==> src/rtl/io_bus_responder_pkg.sv <==
// Shared address map, status bit positions and helpers for the IO bus responder.
// Decode is exact on the 8-bit IO byte address.
package io_bus_responder_pkg;

  localparam logic [7:0] IO_LED        = 8'h00;
  localparam logic [7:0] IO_OUT_STATUS = 8'h04;
  localparam logic [7:0] IO_SEG        = 8'h08;
  localparam logic [7:0] IO_IN_STATUS  = 8'h0C;
  localparam logic [7:0] IO_SW         = 8'h10;
  localparam logic [7:0] IO_CYCLE      = 8'h14;

  localparam int OUT_READY_BIT = 0;
  localparam int IN_VALID_BIT  = 0;
  localparam int OVERRUN_BIT   = 1;

  typedef enum logic {
    OUT_IDLE,
    OUT_BUSY
  } out_state_e;

  function automatic logic [3:0] digit_sel(input logic [31:0] data, input logic [2:0] idx);
    return data[{idx, 2'b00} +: 4];
  endfunction

endpackage

==> src/rtl/io_bus_responder_debouncer.sv <==
// Level debouncer: output follows din once din has differed from it for DEBOUNCE_CYCLES
// consecutive cycles; rise pulses on the edge where the output goes 0 -> 1.
module io_debouncer #(
  parameter int DEBOUNCE_CYCLES = 100000
) (
  input  logic clk,
  input  logic rst,
  input  logic din,
  output logic dout,
  output logic rise
);

  localparam int CW = (DEBOUNCE_CYCLES > 1) ? $clog2(DEBOUNCE_CYCLES) : 1;
  localparam logic [CW-1:0] CNT_LAST = CW'(DEBOUNCE_CYCLES - 1);

  logic [CW-1:0] cnt;
  logic          settle;

  assign settle = (din != dout) && (cnt == CNT_LAST);
  assign rise   = settle && din;

  always_ff @(posedge clk) begin
    if (rst) begin
      cnt  <= '0;
      dout <= 1'b0;
    end else if (din != dout) begin
      if (settle) begin
        dout <= din;
        cnt  <= '0;
      end else begin
        cnt <= cnt + CW'(1);
      end
    end else begin
      // any return to the current level restarts the qualification window
      cnt <= '0;
    end
  end

endmodule

==> src/rtl/io_bus_responder.sv <==
// Memory-mapped IO responder: LED register, scanned seven-segment output, debounced
// switch capture and a free-running cycle counter. Writes land on the io_we edge; reads are combinational.
module io_bus_responder
  import io_bus_responder_pkg::*;
#(
  parameter int DEBOUNCE_CYCLES = 100000,
  parameter int SCAN_CYCLES     = 50000
) (
  input  logic        clk,
  input  logic        rst,
  input  logic [7:0]  io_addr,
  input  logic [31:0] io_dout,
  input  logic        io_we,
  output logic [31:0] io_din,
  input  logic [7:0]  sw,
  input  logic        btn,
  output logic [7:0]  led,
  output logic [2:0]  an,
  output logic [3:0]  seg
);

  localparam int DW = (SCAN_CYCLES > 1) ? $clog2(SCAN_CYCLES) : 1;
  localparam logic [DW-1:0] DIV_LAST = DW'(SCAN_CYCLES - 1);

  logic wr_led, wr_seg, wr_ack;

  assign wr_led = io_we && (io_addr == IO_LED);
  assign wr_seg = io_we && (io_addr == IO_SEG);
  assign wr_ack = io_we && (io_addr == IO_IN_STATUS);

  // LED register
  always_ff @(posedge clk) begin
    if (rst) begin
      led <= '0;
    end else if (wr_led) begin
      led <= io_dout[7:0];
    end
  end

  // Seven-segment data and scan
  logic [31:0]   seg_reg;
  logic [DW-1:0] div;
  logic          wrap;

  assign wrap = (div == DIV_LAST);

  always_ff @(posedge clk) begin
    if (rst) begin
      seg_reg <= '0;
    end else if (wr_seg) begin
      seg_reg <= io_dout;
    end
  end

  always_ff @(posedge clk) begin
    if (rst || wr_seg) begin
      div <= '0;
      an  <= '0;
    end else if (wrap) begin
      div <= '0;
      an  <= an + 3'd1;
    end else begin
      div <= div + DW'(1);
    end
  end

  assign seg = digit_sel(seg_reg, an);

  // Output-ready tracking: busy from a SEG write until the scan wraps past digit 7
  out_state_e out_state, out_state_next;
  logic       out_ready;

  always_ff @(posedge clk) begin
    if (rst) begin
      out_state <= OUT_IDLE;
    end else begin
      out_state <= out_state_next;
    end
  end

  always_comb begin
    out_state_next = out_state;
    case (out_state)
      OUT_IDLE: begin
        if (wr_seg) out_state_next = OUT_BUSY;
      end
      OUT_BUSY: begin
        if (!wr_seg && wrap && (an == 3'd7)) out_state_next = OUT_IDLE;
      end
      default: out_state_next = OUT_IDLE;
    endcase
  end

  assign out_ready = (out_state == OUT_IDLE);

  // Input path: synchronize sw and btn, debounce btn
  logic [7:0] sw_s1, sw_s2;
  logic       btn_s1, btn_s2;

  always_ff @(posedge clk) begin
    if (rst) begin
      sw_s1  <= '0;
      sw_s2  <= '0;
      btn_s1 <= 1'b0;
      btn_s2 <= 1'b0;
    end else begin
      sw_s1  <= sw;
      sw_s2  <= sw_s1;
      btn_s1 <= btn;
      btn_s2 <= btn_s1;
    end
  end

  logic btn_level, deb_rise, btn_rise;

  io_debouncer #(
    .DEBOUNCE_CYCLES(DEBOUNCE_CYCLES)
  ) u_debouncer (
    .clk  (clk),
    .rst  (rst),
    .din  (btn_s2),
    .dout (btn_level),
    .rise (deb_rise)
  );

  assign btn_rise = deb_rise && !btn_level;

  logic [7:0] sw_reg;
  logic       in_valid, overrun;

  always_ff @(posedge clk) begin
    if (rst) begin
      sw_reg   <= '0;
      in_valid <= 1'b0;
      overrun  <= 1'b0;
    end else begin
      if (wr_ack) begin
        in_valid <= 1'b0;
        overrun  <= 1'b0;
      end
      // a rise coinciding with an ack is treated as a fresh capture
      if (btn_rise) begin
        if (!in_valid || wr_ack) begin
          sw_reg   <= sw_s2;
          in_valid <= 1'b1;
        end else begin
          overrun <= 1'b1;
        end
      end
    end
  end

  // Cycle counter
  logic [31:0] cycle_cnt;

  always_ff @(posedge clk) begin
    if (rst) begin
      cycle_cnt <= '0;
    end else begin
      cycle_cnt <= cycle_cnt + 32'd1;
    end
  end

  // Read mux
  always_comb begin
    io_din = '0;
    case (io_addr)
      IO_OUT_STATUS: io_din[OUT_READY_BIT] = out_ready;
      IO_IN_STATUS: begin
        io_din[IN_VALID_BIT] = in_valid;
        io_din[OVERRUN_BIT]  = overrun;
      end
      IO_SW:    io_din = {24'b0, sw_reg};
      IO_CYCLE: io_din = cycle_cnt;
      default:  io_din = '0;
    endcase
  end

endmodule

==> config.mk <==
export PLATFORM = ihp-sg13g2
export DESIGN_NAME = io_bus_responder
export DESIGN_NICKNAME = d
export VERILOG_FILES = /design/src/rtl/io_bus_responder_pkg.sv /design/src/rtl/io_bus_responder_debouncer.sv /design/src/rtl/io_bus_responder.sv
export SDC_FILE = /design/constraint.sdc
export NUM_CORES = 1
export LEC_CHECK = 0
export BUFFER_PORTS_ARGS = -buffer_cell sg13g2_buf_2
export CAP_MARGIN = 40
export CORE_MARGIN = 17
export CORE_UTILIZATION = 40
export CTS_BUF_LIST = sg13g2_buf_16
export DETAILED_ROUTE_END_ITERATION = 16
export PLACE_DENSITY = 0.61
export SLEW_MARGIN = 20
export SYNTH_ARGS = -nofsm -noshare
export SYNTH_HDL_FRONTEND = slang
export SYNTH_HIERARCHICAL = 1
export SYNTH_SLANG_ARGS = --single-unit
==> constraint.sdc <==
create_clock -name clk -period 3.2 [get_ports clk]
set_input_delay 0 -clock clk [delete_from_list [all_inputs] [get_ports clk]]
set_output_delay 0 -clock clk [all_outputs]
set_load 0.02 [all_outputs]
==> reports/qor.yml, run 1 <==
status: "finished with violations"
violations: "max-fanout violations"
cts_resized: 0
tightest_slew_ps: 537.0
yosys.area.top_type_share_pct: 54.72
io_buffers: 98
synth_top_cell_by_area: "dfrbpq_1"
drcViolationCount: 0
crit_top_cell: "and2_1"
switchingPower_uw: 797.6
cts_tree: "built"
syn_inst: 694
grt_max_degree: 17
antenna_found_initial: 0
muxShareOfSynthArea_pct: 4.377
power_switching_share_pct: 14.66
layout.nets: 1069
finalInstanceArea_sq_mm: 0.01706
dpl_cell_area_sq_mm: 0.01407
path_clk_slew_ps: 20
core_sq_mm: 0.02980
pre_cts_ws_ps: 1457
tap_cells: 0
fp.dieH_um: 209.7
crit_family: "simple AND/OR/NAND/NOR gates"
maxCapViolCount: 0
ys_types: 34
drv_fanout: 1
worst_slack_ps: 1451
hold_viol: 0
numCtsBuffers: 49
crit_path_end_kind: "flip-flop"
p_total_uw: 5440
crit_fanout: 8
finalSetupTns_ps: 0
power_density_mw_per_mm2: 318.8
ys_seq_area_share_pct: 54.72
syn_avg_cell_area_sq_um: 17.80
synth-xor-area-share_pct: 7.167
r2r_cells: 8
n_fill_cell: 1602
insertion_delay_ps: 280
pwr-share-comb_pct: 2.1
worst_ep_required_time_ps: 3370
p_clk_share_pct: 54.4
htree_num_levels: 5
gp_congestion: 0.5209
synthTopCellsByArea: "dfrbpq_1, nand2_1, xor2_1, xnor2_1, nor2_1"
maxSlewViolCount: 0
root_buffer: "buf_16"
cp_cell_sequence: "and4_1 -> and2_1 -> and3_1 -> and2_1 -> nor2b_1 -> o21ai_1 -> mux2_1 -> and2_1"
synth-compound-area-share_pct: 4.742
dp_hpwl_um: 16190
leakage_uw: 0.9100
ir_drop_mv: 3.297
ys_seq_elements: 138
holdPathStages: 4
hp-class: "in -> reg"
wl_per_cell_um: 21.40
path_buf_inv: 0
vias_per_cell: 5.159
slew_headroom_pct: 78.58
max-clock-path-buffers: 3
grt_pass1_wl_um: 35500
fmax_mhz: 571.7
cp_slowest_cell: "o21ai_1"
drtIter0Drc: 265
critPathKind: "reg -> reg"
drtPass1Iterations: 6
p_seq_share_pct: 43.5
synth_comb_area_leader: "simple AND/OR/NAND/NOR gates"
grt_use_total_pct: 6.856
via_count: 5288
cp-start-kind: "flip-flop"
cts_setup_buffers: 0
syn_area_sq_mm: 0.01235
crit_cells: 8
cts_hold_buf: 44
wl_um: 21930
rows: 45
synth-simple-area-share_pct: 24.17
finish.utilization_pct: 57.25
cts.sinks: 138
ioPinCount: 99
grt_pass1_vias: 5665
ant_nets: 0
max_stage_delay_ps: 300
fp.dieArea_sq_mm: 0.04399
fin_crit_sh_pct: 54.66
drive_gt1_share_pct: 15.02
period_minus_slack_ps: 1749
finalSetupViolations: 0
gr-total-overflow: 0
clock_skew_ps: 3.504
start_util_pct: 41.46
rsz0062_at_grt: "no"
antenna_cells: 0
arrival_ps: 1920
fp.dieW_um: 209.7
ys_warn_count: 4
intPower_uw: 4641
syn_to_final_growth_pct: 38.11
synth_stat cells:
master / instances
a21oi_2: 1
nor4_1: 10
buf_8: 3
nor2_1: 56
or3_1: 6
mux2_1: 13
or2_1: 8
nand3_1: 18
mux4_1: 8
a21oi_1: 43
nor3_1: 28
nor4_2: 3
a22oi_1: 7
or4_1: 2
nand2_1: 97
nor2_2: 2
a221oi_1: 1
inv_1: 22
and2_1: 42
o21ai_1: 10
nand4_1: 22
nor3_2: 1
buf_2: 11
tiehi: 2
xnor2_1: 30
buf_1: 26
xor2_1: 31
and3_1: 3
and4_1: 3
buf_4: 7
nor2b_1: 29
dfrbpq_1: 138
nand2b_1: 10
nand3b_1: 1
cells in the final DEF, fill, tap and decap left out, types with 13 or more instances in the layout:
master and count:
dfrbpq_1 138, nand4_1 22, buf_1 41, nor2b_1 29, nand3_1 18, tiehi 138
inv_1 32, and2_1 42, a21oi_1 43, nand2_1 97, nor3_1 28, nor2_1 56
xor2_1 31, dlygate4sd3_1 44, mux2_1 13, buf_16 49, buf_2 98, xnor2_1 30
per-stage QoR:
| stage | std cells | hold slack [ps] |
|---|---|---|
| 2_1_floorplan | 830 | 90.13 |
| 3_3_place_gp | 922 | 155.4 |
| 3_5_place_dp | 922 | 155.0 |
| 4_1_cts | 1025 | 10.78 |
| 5_1_grt | 1025 | 35.42 |
| 6_report | 1025 | 28.71 |
final timing paths:
| path | startpoint | to | slack (ps) |
|---|---|---|---|
| worst min register to register | sw_s1[2] | sw_s2[2] | 250 |
| worst min-delay path | io_addr[4] | led[0] | 30 |
| worst max register to register | u_debouncer/cnt[0] | sw_reg[7] | 1450 |
| worst max-delay path | u_debouncer/cnt[0] | sw_reg[7] | 1450 |
cell type report:
cell class                 instances  area (sq um)  area share, %
multi-input combinational        485          4999          29.30
timing repair buffer             183          1905          11.17
inverter                          22         119.8         0.7018
tie                              138          1002          5.870
clock inverter                    10         54.43         0.3190
clock buffer                      49          2223          13.03
sequential                       138          6760          39.62
per-layer routing:
metal	vias up	track usage, %	wire (um)
Metal3	53	10.50	9211
Metal5	-	0	0
Metal4	0	0.1204	359
Metal1	2944	-	-
Metal2	2291	17.64	12360
worst min-delay path, cell delays in order:
cell     delay, ps
buf_2          100
nor4_2          80
nand2_1         40
a21oi_1         50
power groups by stage:
stage / logic [uW] / registers (uW) / clock network [uW]
2_1_floorplan: 49.1 / 2380 / 0
3_3_place_gp: 77.5 / 2380 / 0
3_5_place_dp: 78.4 / 2380 / 0
4_1_cts: 112 / 2370 / 2990
5_1_grt: 129 / 2370 / 3080
6_report: 115 / 2370 / 2960
cell families (layout without fill, tap and decap cells):
group                     count (synthesis)  in the layout
buffers and inverters                    69            264
DFF                                     138            138
other                                     2            138
AOI/OAI and AO/OA                        62             62
xor gates and xnor gates                 61             61
muxes                                    21             21
and+or+nand+nor                         341            341
(Power assumes the default switching activity.)
==> inputs of run 2 (changes only) <==
Clock period 3.2 ns to 1.8 ns, I/O delays scaled along.
==> reports/qor.yml, run 2 (same netlist as run 1, synthesis figures left out) <==
status: "finished with violations"
violations: "max-fanout violations"
slew_headroom_pct: 87.12  # +8.5 points
critPathKind: "reg -> reg"
ant_nets: 0  # unchanged
numCtsBuffers: 49  # unchanged
worst_hold_slack_ps: 22.73  # -5.972 ps
reg2reg_from: "u_debouncer/cnt[1]"
grt_use_total_pct: 6.770  # -0.085 points
crit_path_end_kind: "flip-flop"
intPower_uw: 8247  # +78%
drtIter0Drc: 182  # -31%
maxSlewViolCount: 0  # unchanged
switchingPower_uw: 1416  # +77%
finalSetupViolations: 0  # unchanged
mostFrequentLayoutCells: "dfrbpq_1, tiehi, buf_2"
maxCapViolCount: 0  # unchanged
wl_um: 21590  # -1.5%
cts_setup_buffers: 0  # unchanged
fin_crit_sh_pct: 88.29  # +34 points
drcViolationCount: 0  # unchanged
drtPass1Iterations: 4  # -2
antenna_cells: 0  # unchanged
arrival_ps: 1760  # -160 ps
power_density_mw_per_mm2: 566.0  # +78%
vias_per_cell: 5.077  # -1.6%
rsz0062_at_grt: "no"
ir_drop_mv: 9.176  # +180%
hp-class: "in -> reg"
drt-metal2-wl_um: 12370  # about the same
layout.nets: 1073  # +0.37%
timing.critical_path.from: "u_debouncer/cnt[1]"
htree_num_levels: 5  # unchanged
grt_max_degree: 17  # unchanged
clock_skew_ps: 5.836  # +2.331 ps
p_clk_share_pct: 54.4  # about the same
rows: 45  # unchanged
ioPinCount: 99  # unchanged
fp.dieH_um: 209.7  # unchanged
start_util_pct: 41.46  # unchanged
fp.dieW_um: 209.7  # unchanged
grt_pass1_wl_um: 35040  # -1.3%
hold_viol: 0  # unchanged
fin_cells: 1029  # +0.39%
drive_gt1_share_pct: 15.55  # +0.52 points
leakage_uw: 0.9152  # +0.58%
antenna_found_initial: 0  # unchanged
syn_to_final_growth_pct: 38.21  # about the same
min_from: "io_we"
wl_metal3_um: 9060  # -1.6%
fmax_mhz: 629.3  # +10%
highest_layer: "Metal4"
grt_pass1_vias: 5575  # -1.6%
max-clock-path-buffers: 3  # unchanged
fp.dieArea_sq_mm: 0.04399  # unchanged
power_switching_share_pct: 14.65  # -0.015 points
core_sq_mm: 0.02980  # unchanged
p_seq_share_pct: 43.5  # about the same
pwr-share-comb_pct: 2.1  # about the same
drv_fanout: 1  # unchanged
gr-total-overflow: 0  # unchanged
dpl_cell_area_sq_mm: 0.01413  # +0.44%
cts_tree: "built"
finalSetupTns_ps: 0  # unchanged
cp-start-kind: "flip-flop"
insertion_delay_ps: 290  # about the same
finalInstanceArea_sq_mm: 0.01708  # about the same
path_clk_slew_ps: 20  # about the same
wl_metal4_um: 162  # -55%
cts.sinks: 138  # unchanged
via_count: 5224  # -1.2%
placed_cells: 929  # +0.76%
wl_per_cell_um: 20.98  # -1.9%
tightest_slew_ps: 322.9  # -214.2 ps
io_buffers: 98  # unchanged
dp_hpwl_um: 16120  # -0.44%
tap_cells: 0  # unchanged
period_minus_slack_ps: 1589  # -160.0 ps
root_buffer: "buf_16"
crit_fanout: 8  # unchanged
worst_ep_required_time_ps: 1970  # -1400 ps
gp_congestion: 0.5205  # about the same
-- run 2: worst paths after layout --
| kind | to | slack [ps] | cells after the start |
|---|---|---|---|
| worst min register to register | sw_s2[2] | 250 | 1 |
| worst max register to register | sw_reg[7] | 210 | 9 |
| worst min-delay path | led[0] | 20 | 5 |
| worst max-delay path | sw_reg[7] | 210 | 9 |
-- run 2: worst max-delay path: stages (launching register included) --
cell      delay (ps)
dfrbpq_1         220
and4_1           210
and2_1           140
and3_1           140
and2_1            90
nor2b_1          150
o21ai_1           80
buf_1            190
mux2_1           170
and2_1            80
-- run 2: metal layers --
layer / track usage (%) / up-vias
Metal5: 0 / -
Metal4: 0 / 0
Metal3: 10.46 / 40
Metal2: 17.42 / 2228
Metal1: - / 2956
-- run 2: layout make-up --
cell class                 instances  area, sq um
fill                            1569        12730
clock inverter                    10        54.43
multi-input combinational        485         4999
sequential                       138         6760
tie                              138         1002
clock buffer                      49         2223
inverter                          22        119.8
timing repair buffer             187         1918
-- run 2: power by group through the flow --
| stage | Clock [uW] | Combinational (uW) | Sequential (uW) |
|---|---|---|---|
| after detailed placement | 0 | 138 | 4230 |
| after global routing | 5470 | 221 | 4210 |
| after CTS | 5310 | 193 | 4210 |
| after floorplan | 0 | 87.3 | 4230 |
| final | 5260 | 198 | 4210 |
| after global placement | 0 | 137 | 4230 |
-- run 2: timing repair --
item                                    in CTS  in global routing
gates resized for setup                      0                  0
hold buffers                                41                  0
endpoints found under the setup margin       0                  0
hold endpoints to repair                    49                  0
-- run 2: stage by stage --
stage | utilization, % | power, uW | setup WS, ps
3_3_place_gp | 47.41 | 4370 | 231.1
3_5_place_dp | 47.41 | 4372 | 211.3
6_report | 57.30 | 9664 | 210.8
4_1_cts | 57.30 | 9712 | 200.6
5_1_grt | 57.30 | 9898 | 66.61
2_1_floorplan | - | 4316 | 254.7
==> inputs of run 3 (changes only) <==
Settings changed: ABC_AREA from default to 1.
==> reports/qor.yml, run 3 <==
status: "finished with violations"
violations: "max-fanout violations, negative setup slack"
dp_hpwl_um: 16510  # +2.4%
dpl_cell_area_sq_mm: 0.01370  # -3.0%
cts.sinks: 138  # unchanged
vias_per_cell: 4.974  # -2.0%
grt_pass1_vias: 5887  # +5.6%
period_minus_slack_ps: 1832  # +243.3 ps
crit_path_end_kind: "flip-flop"
numCtsBuffers: 49  # unchanged
ioPinCount: 99  # unchanged
insertion_delay_ps: 290  # about the same
tightest_slew_ps: 343.6  # +20.74 ps
worst_hold_slack_ps: 102.0  # +79.29 ps
fmax_mhz: 545.7  # -13%
power_density_mw_per_mm2: 569.2  # +0.58%
gr-total-overflow: 0  # unchanged
finalSetupViolations: 2  # +2
ys_top_cells_by_count: "dfrbpq_1, inv_1, nor2_1"
ys_types: 27  # -21%
maxCapViolCount: 0  # unchanged
syn_to_final_growth_pct: 45.98
use_metal2_pct: 18.42  # +1.0 points
ir_drop_mv: 6.847  # -25%
drive_gt1_share_pct: 18.17  # +2.6 points
drtPass1Iterations: 4  # unchanged
cts_tree: "built"
synthTopCellsByArea: "dfrbpq_1, inv_1, nor2_1, o21ai_1, a21oi_1"
worst_ep_required_time_ps: 1960  # about the same
clock_skew_ps: 5.956  # +0.1205 ps
fp.dieH_um: 204.9  # -2.3%
syn_area_sq_mm: 0.01168  # -5.5%
grt_use_total_pct: 7.407  # +0.64 points
finalInstanceArea_sq_mm: 0.01704  # -0.18%
synth.most_common_cell: "dfrbpq_1"
syn_inst: 744  # +7.2%
core_sq_mm: 0.02834  # -4.9%
maxSlewViolCount: 0  # unchanged
metal3_usage_pct: 11.86  # +1.4 points
fp.dieArea_sq_mm: 0.04196  # -4.6%
final_common_cell: "tiehi"
path_clk_slew_ps: 20  # about the same
slew_headroom_pct: 86.30  # -0.83 points
root_buffer: "buf_16"
tap_cells: 0  # unchanged
crit_fanout: 4  # -4
wl_um: 22650  # +4.9%
fp.dieW_um: 204.9  # -2.3%
hold_viol: 0  # unchanged
io_buffers: 98  # unchanged
syn_avg_cell_area_sq_um: 15.69  # -12%
grt_use_metal4_pct: 0.05288  # +0.053 points
layout.nets: 1178  # +9.8%
leakage_uw: 0.8202  # -10%
drcViolationCount: 0  # unchanged
gp_congestion: 0.5307  # +2.0%
synth_top_cell_by_area: "dfrbpq_1"
antenna_found_initial: 0  # unchanged
ys_seq_elements: 138  # unchanged
ys_warn_count: 4  # unchanged
htree_num_levels: 5  # unchanged
ant_nets: 0  # unchanged
mostFrequentLayoutCells: "tiehi, inv_1, dfrbpq_1"
max-clock-path-buffers: 3  # unchanged
busiest_layer: "Metal2"
ys_seq_area_share_pct: 57.90  # +3.2 points
drtIter0Drc: 204  # +12%
synth_ff_type: "dfrbpq_1"
rsz0062_at_grt: "yes"
start_util_pct: 41.20  # -0.26 points
arrival_ps: 2000  # +240 ps
via_count: 5640  # +8.0%
rows: 44  # -2.2%
grt_pass1_wl_um: 36370  # +3.8%
antenna_cells: 0  # unchanged
cp-start-kind: "flip-flop"
p_total_uw: 9702  # +0.39%
drv_fanout: 1  # unchanged
yosys.area.top_type_share_pct: 57.90  # +3.2 points
wl_per_cell_um: 19.97  # -4.8%
hp-class: "in -> reg"
grt_max_degree: 17  # unchanged
critPathKind: "reg -> reg"
worst_slack_ps: -32.44  # -243.3 ps
fin_crit_sh_pct: 101.8  # +14 points
run 3: changes by cell type in the layout (fill, tap and decap cells not counted), sizes merged, moves of 20 or more:
cell and delta:
xor2 -30, a21oi +20, buf +36, nor3 +42, o21ai +58, and2 -38, nor2 +41, xnor2 -30
inv +109, nand2 -42
run 3: repair_timing:
action | in CTS | in global routing
pin swaps | 8 | 15
setup buffers | 29 | 12
hold buffers | 43 | 0
setup endpoints to repair | 4 | 26
hold endpoints to repair | 54 | 0
resized for setup | 3 | 29
run 3: power breakdown:
part	switching, uW	total (uW)	internal [uW]
clock network	1320	5280	3950
registers	7.74	4200	4190
logic	113	224	111
total	1440	9700	8260
run 3: cells by family (layout without fill, tap and decap cells):
kind of cell              count (synthesis)  in the layout  synth area share, %
and+or+nand+nor                         297            297                22.08
xor gates and xnor gates                  1              1               0.1243
other                                     2            138               0.1243
buffers and inverters                   161            415                8.112
AOI/OAI and AO/OA                       145            145                11.65
DFF                                     138            138                57.90
run 3: final timing paths:
check / startpoint / to / cells past startpoint / slack, ps
worst max register to register: cycle_cnt[1] / cycle_cnt[29] / 13 / -30
worst min register to register: sw_s1[3] / sw_s2[3] / 1 / 250
worst max-delay path: cycle_cnt[1] / cycle_cnt[29] / 13 / -30
worst min-delay path: io_addr[4] / led[0] / 4 / 100
run 3: per-stage QoR:
stage                     TNS [ps]  utilization (%)  setup WS (ps)  std cells
after floorplan                  0                -          161.3        880
after global placement           0            48.34          81.08        999
after detailed placement    -37.62            48.34         -21.57        999
after CTS                        0            59.62         0.4448       1130
after global routing         -2222            60.14         -280.6       1134
final                       -32.69            60.14         -32.44       1134
run 3: area by class of cell:
type | instances | area [sq um]
repair buffers | 225 | 2230
fillers | 1518 | 11300
multi-input cells | 443 | 4039
inverters | 131 | 727.6
clock buffers | 49 | 2223
clock inverters | 10 | 54.43
tie cells | 138 | 1002
flip-flops and latches | 138 | 6770
run 3: layer usage:
layer	routed length, um	vias to the layer above
Metal5	0	-
Metal4	397	0
Metal3	9884	74
Metal2	12370	2407
Metal1	-	3159
run 3: critical path, cell delays in order, from the launching register on:
cell and delay (ps):
dfrbpq_2 180, buf_2 80, buf_8 70, nand3_1 100, nor3_2 110, nand4_1 160
nor3_2 120, nand4_1 160, nor3_2 110, nand4_1 180, nor3_2 170, nand3_1 130
nand2_1 50, nor2b_2 100
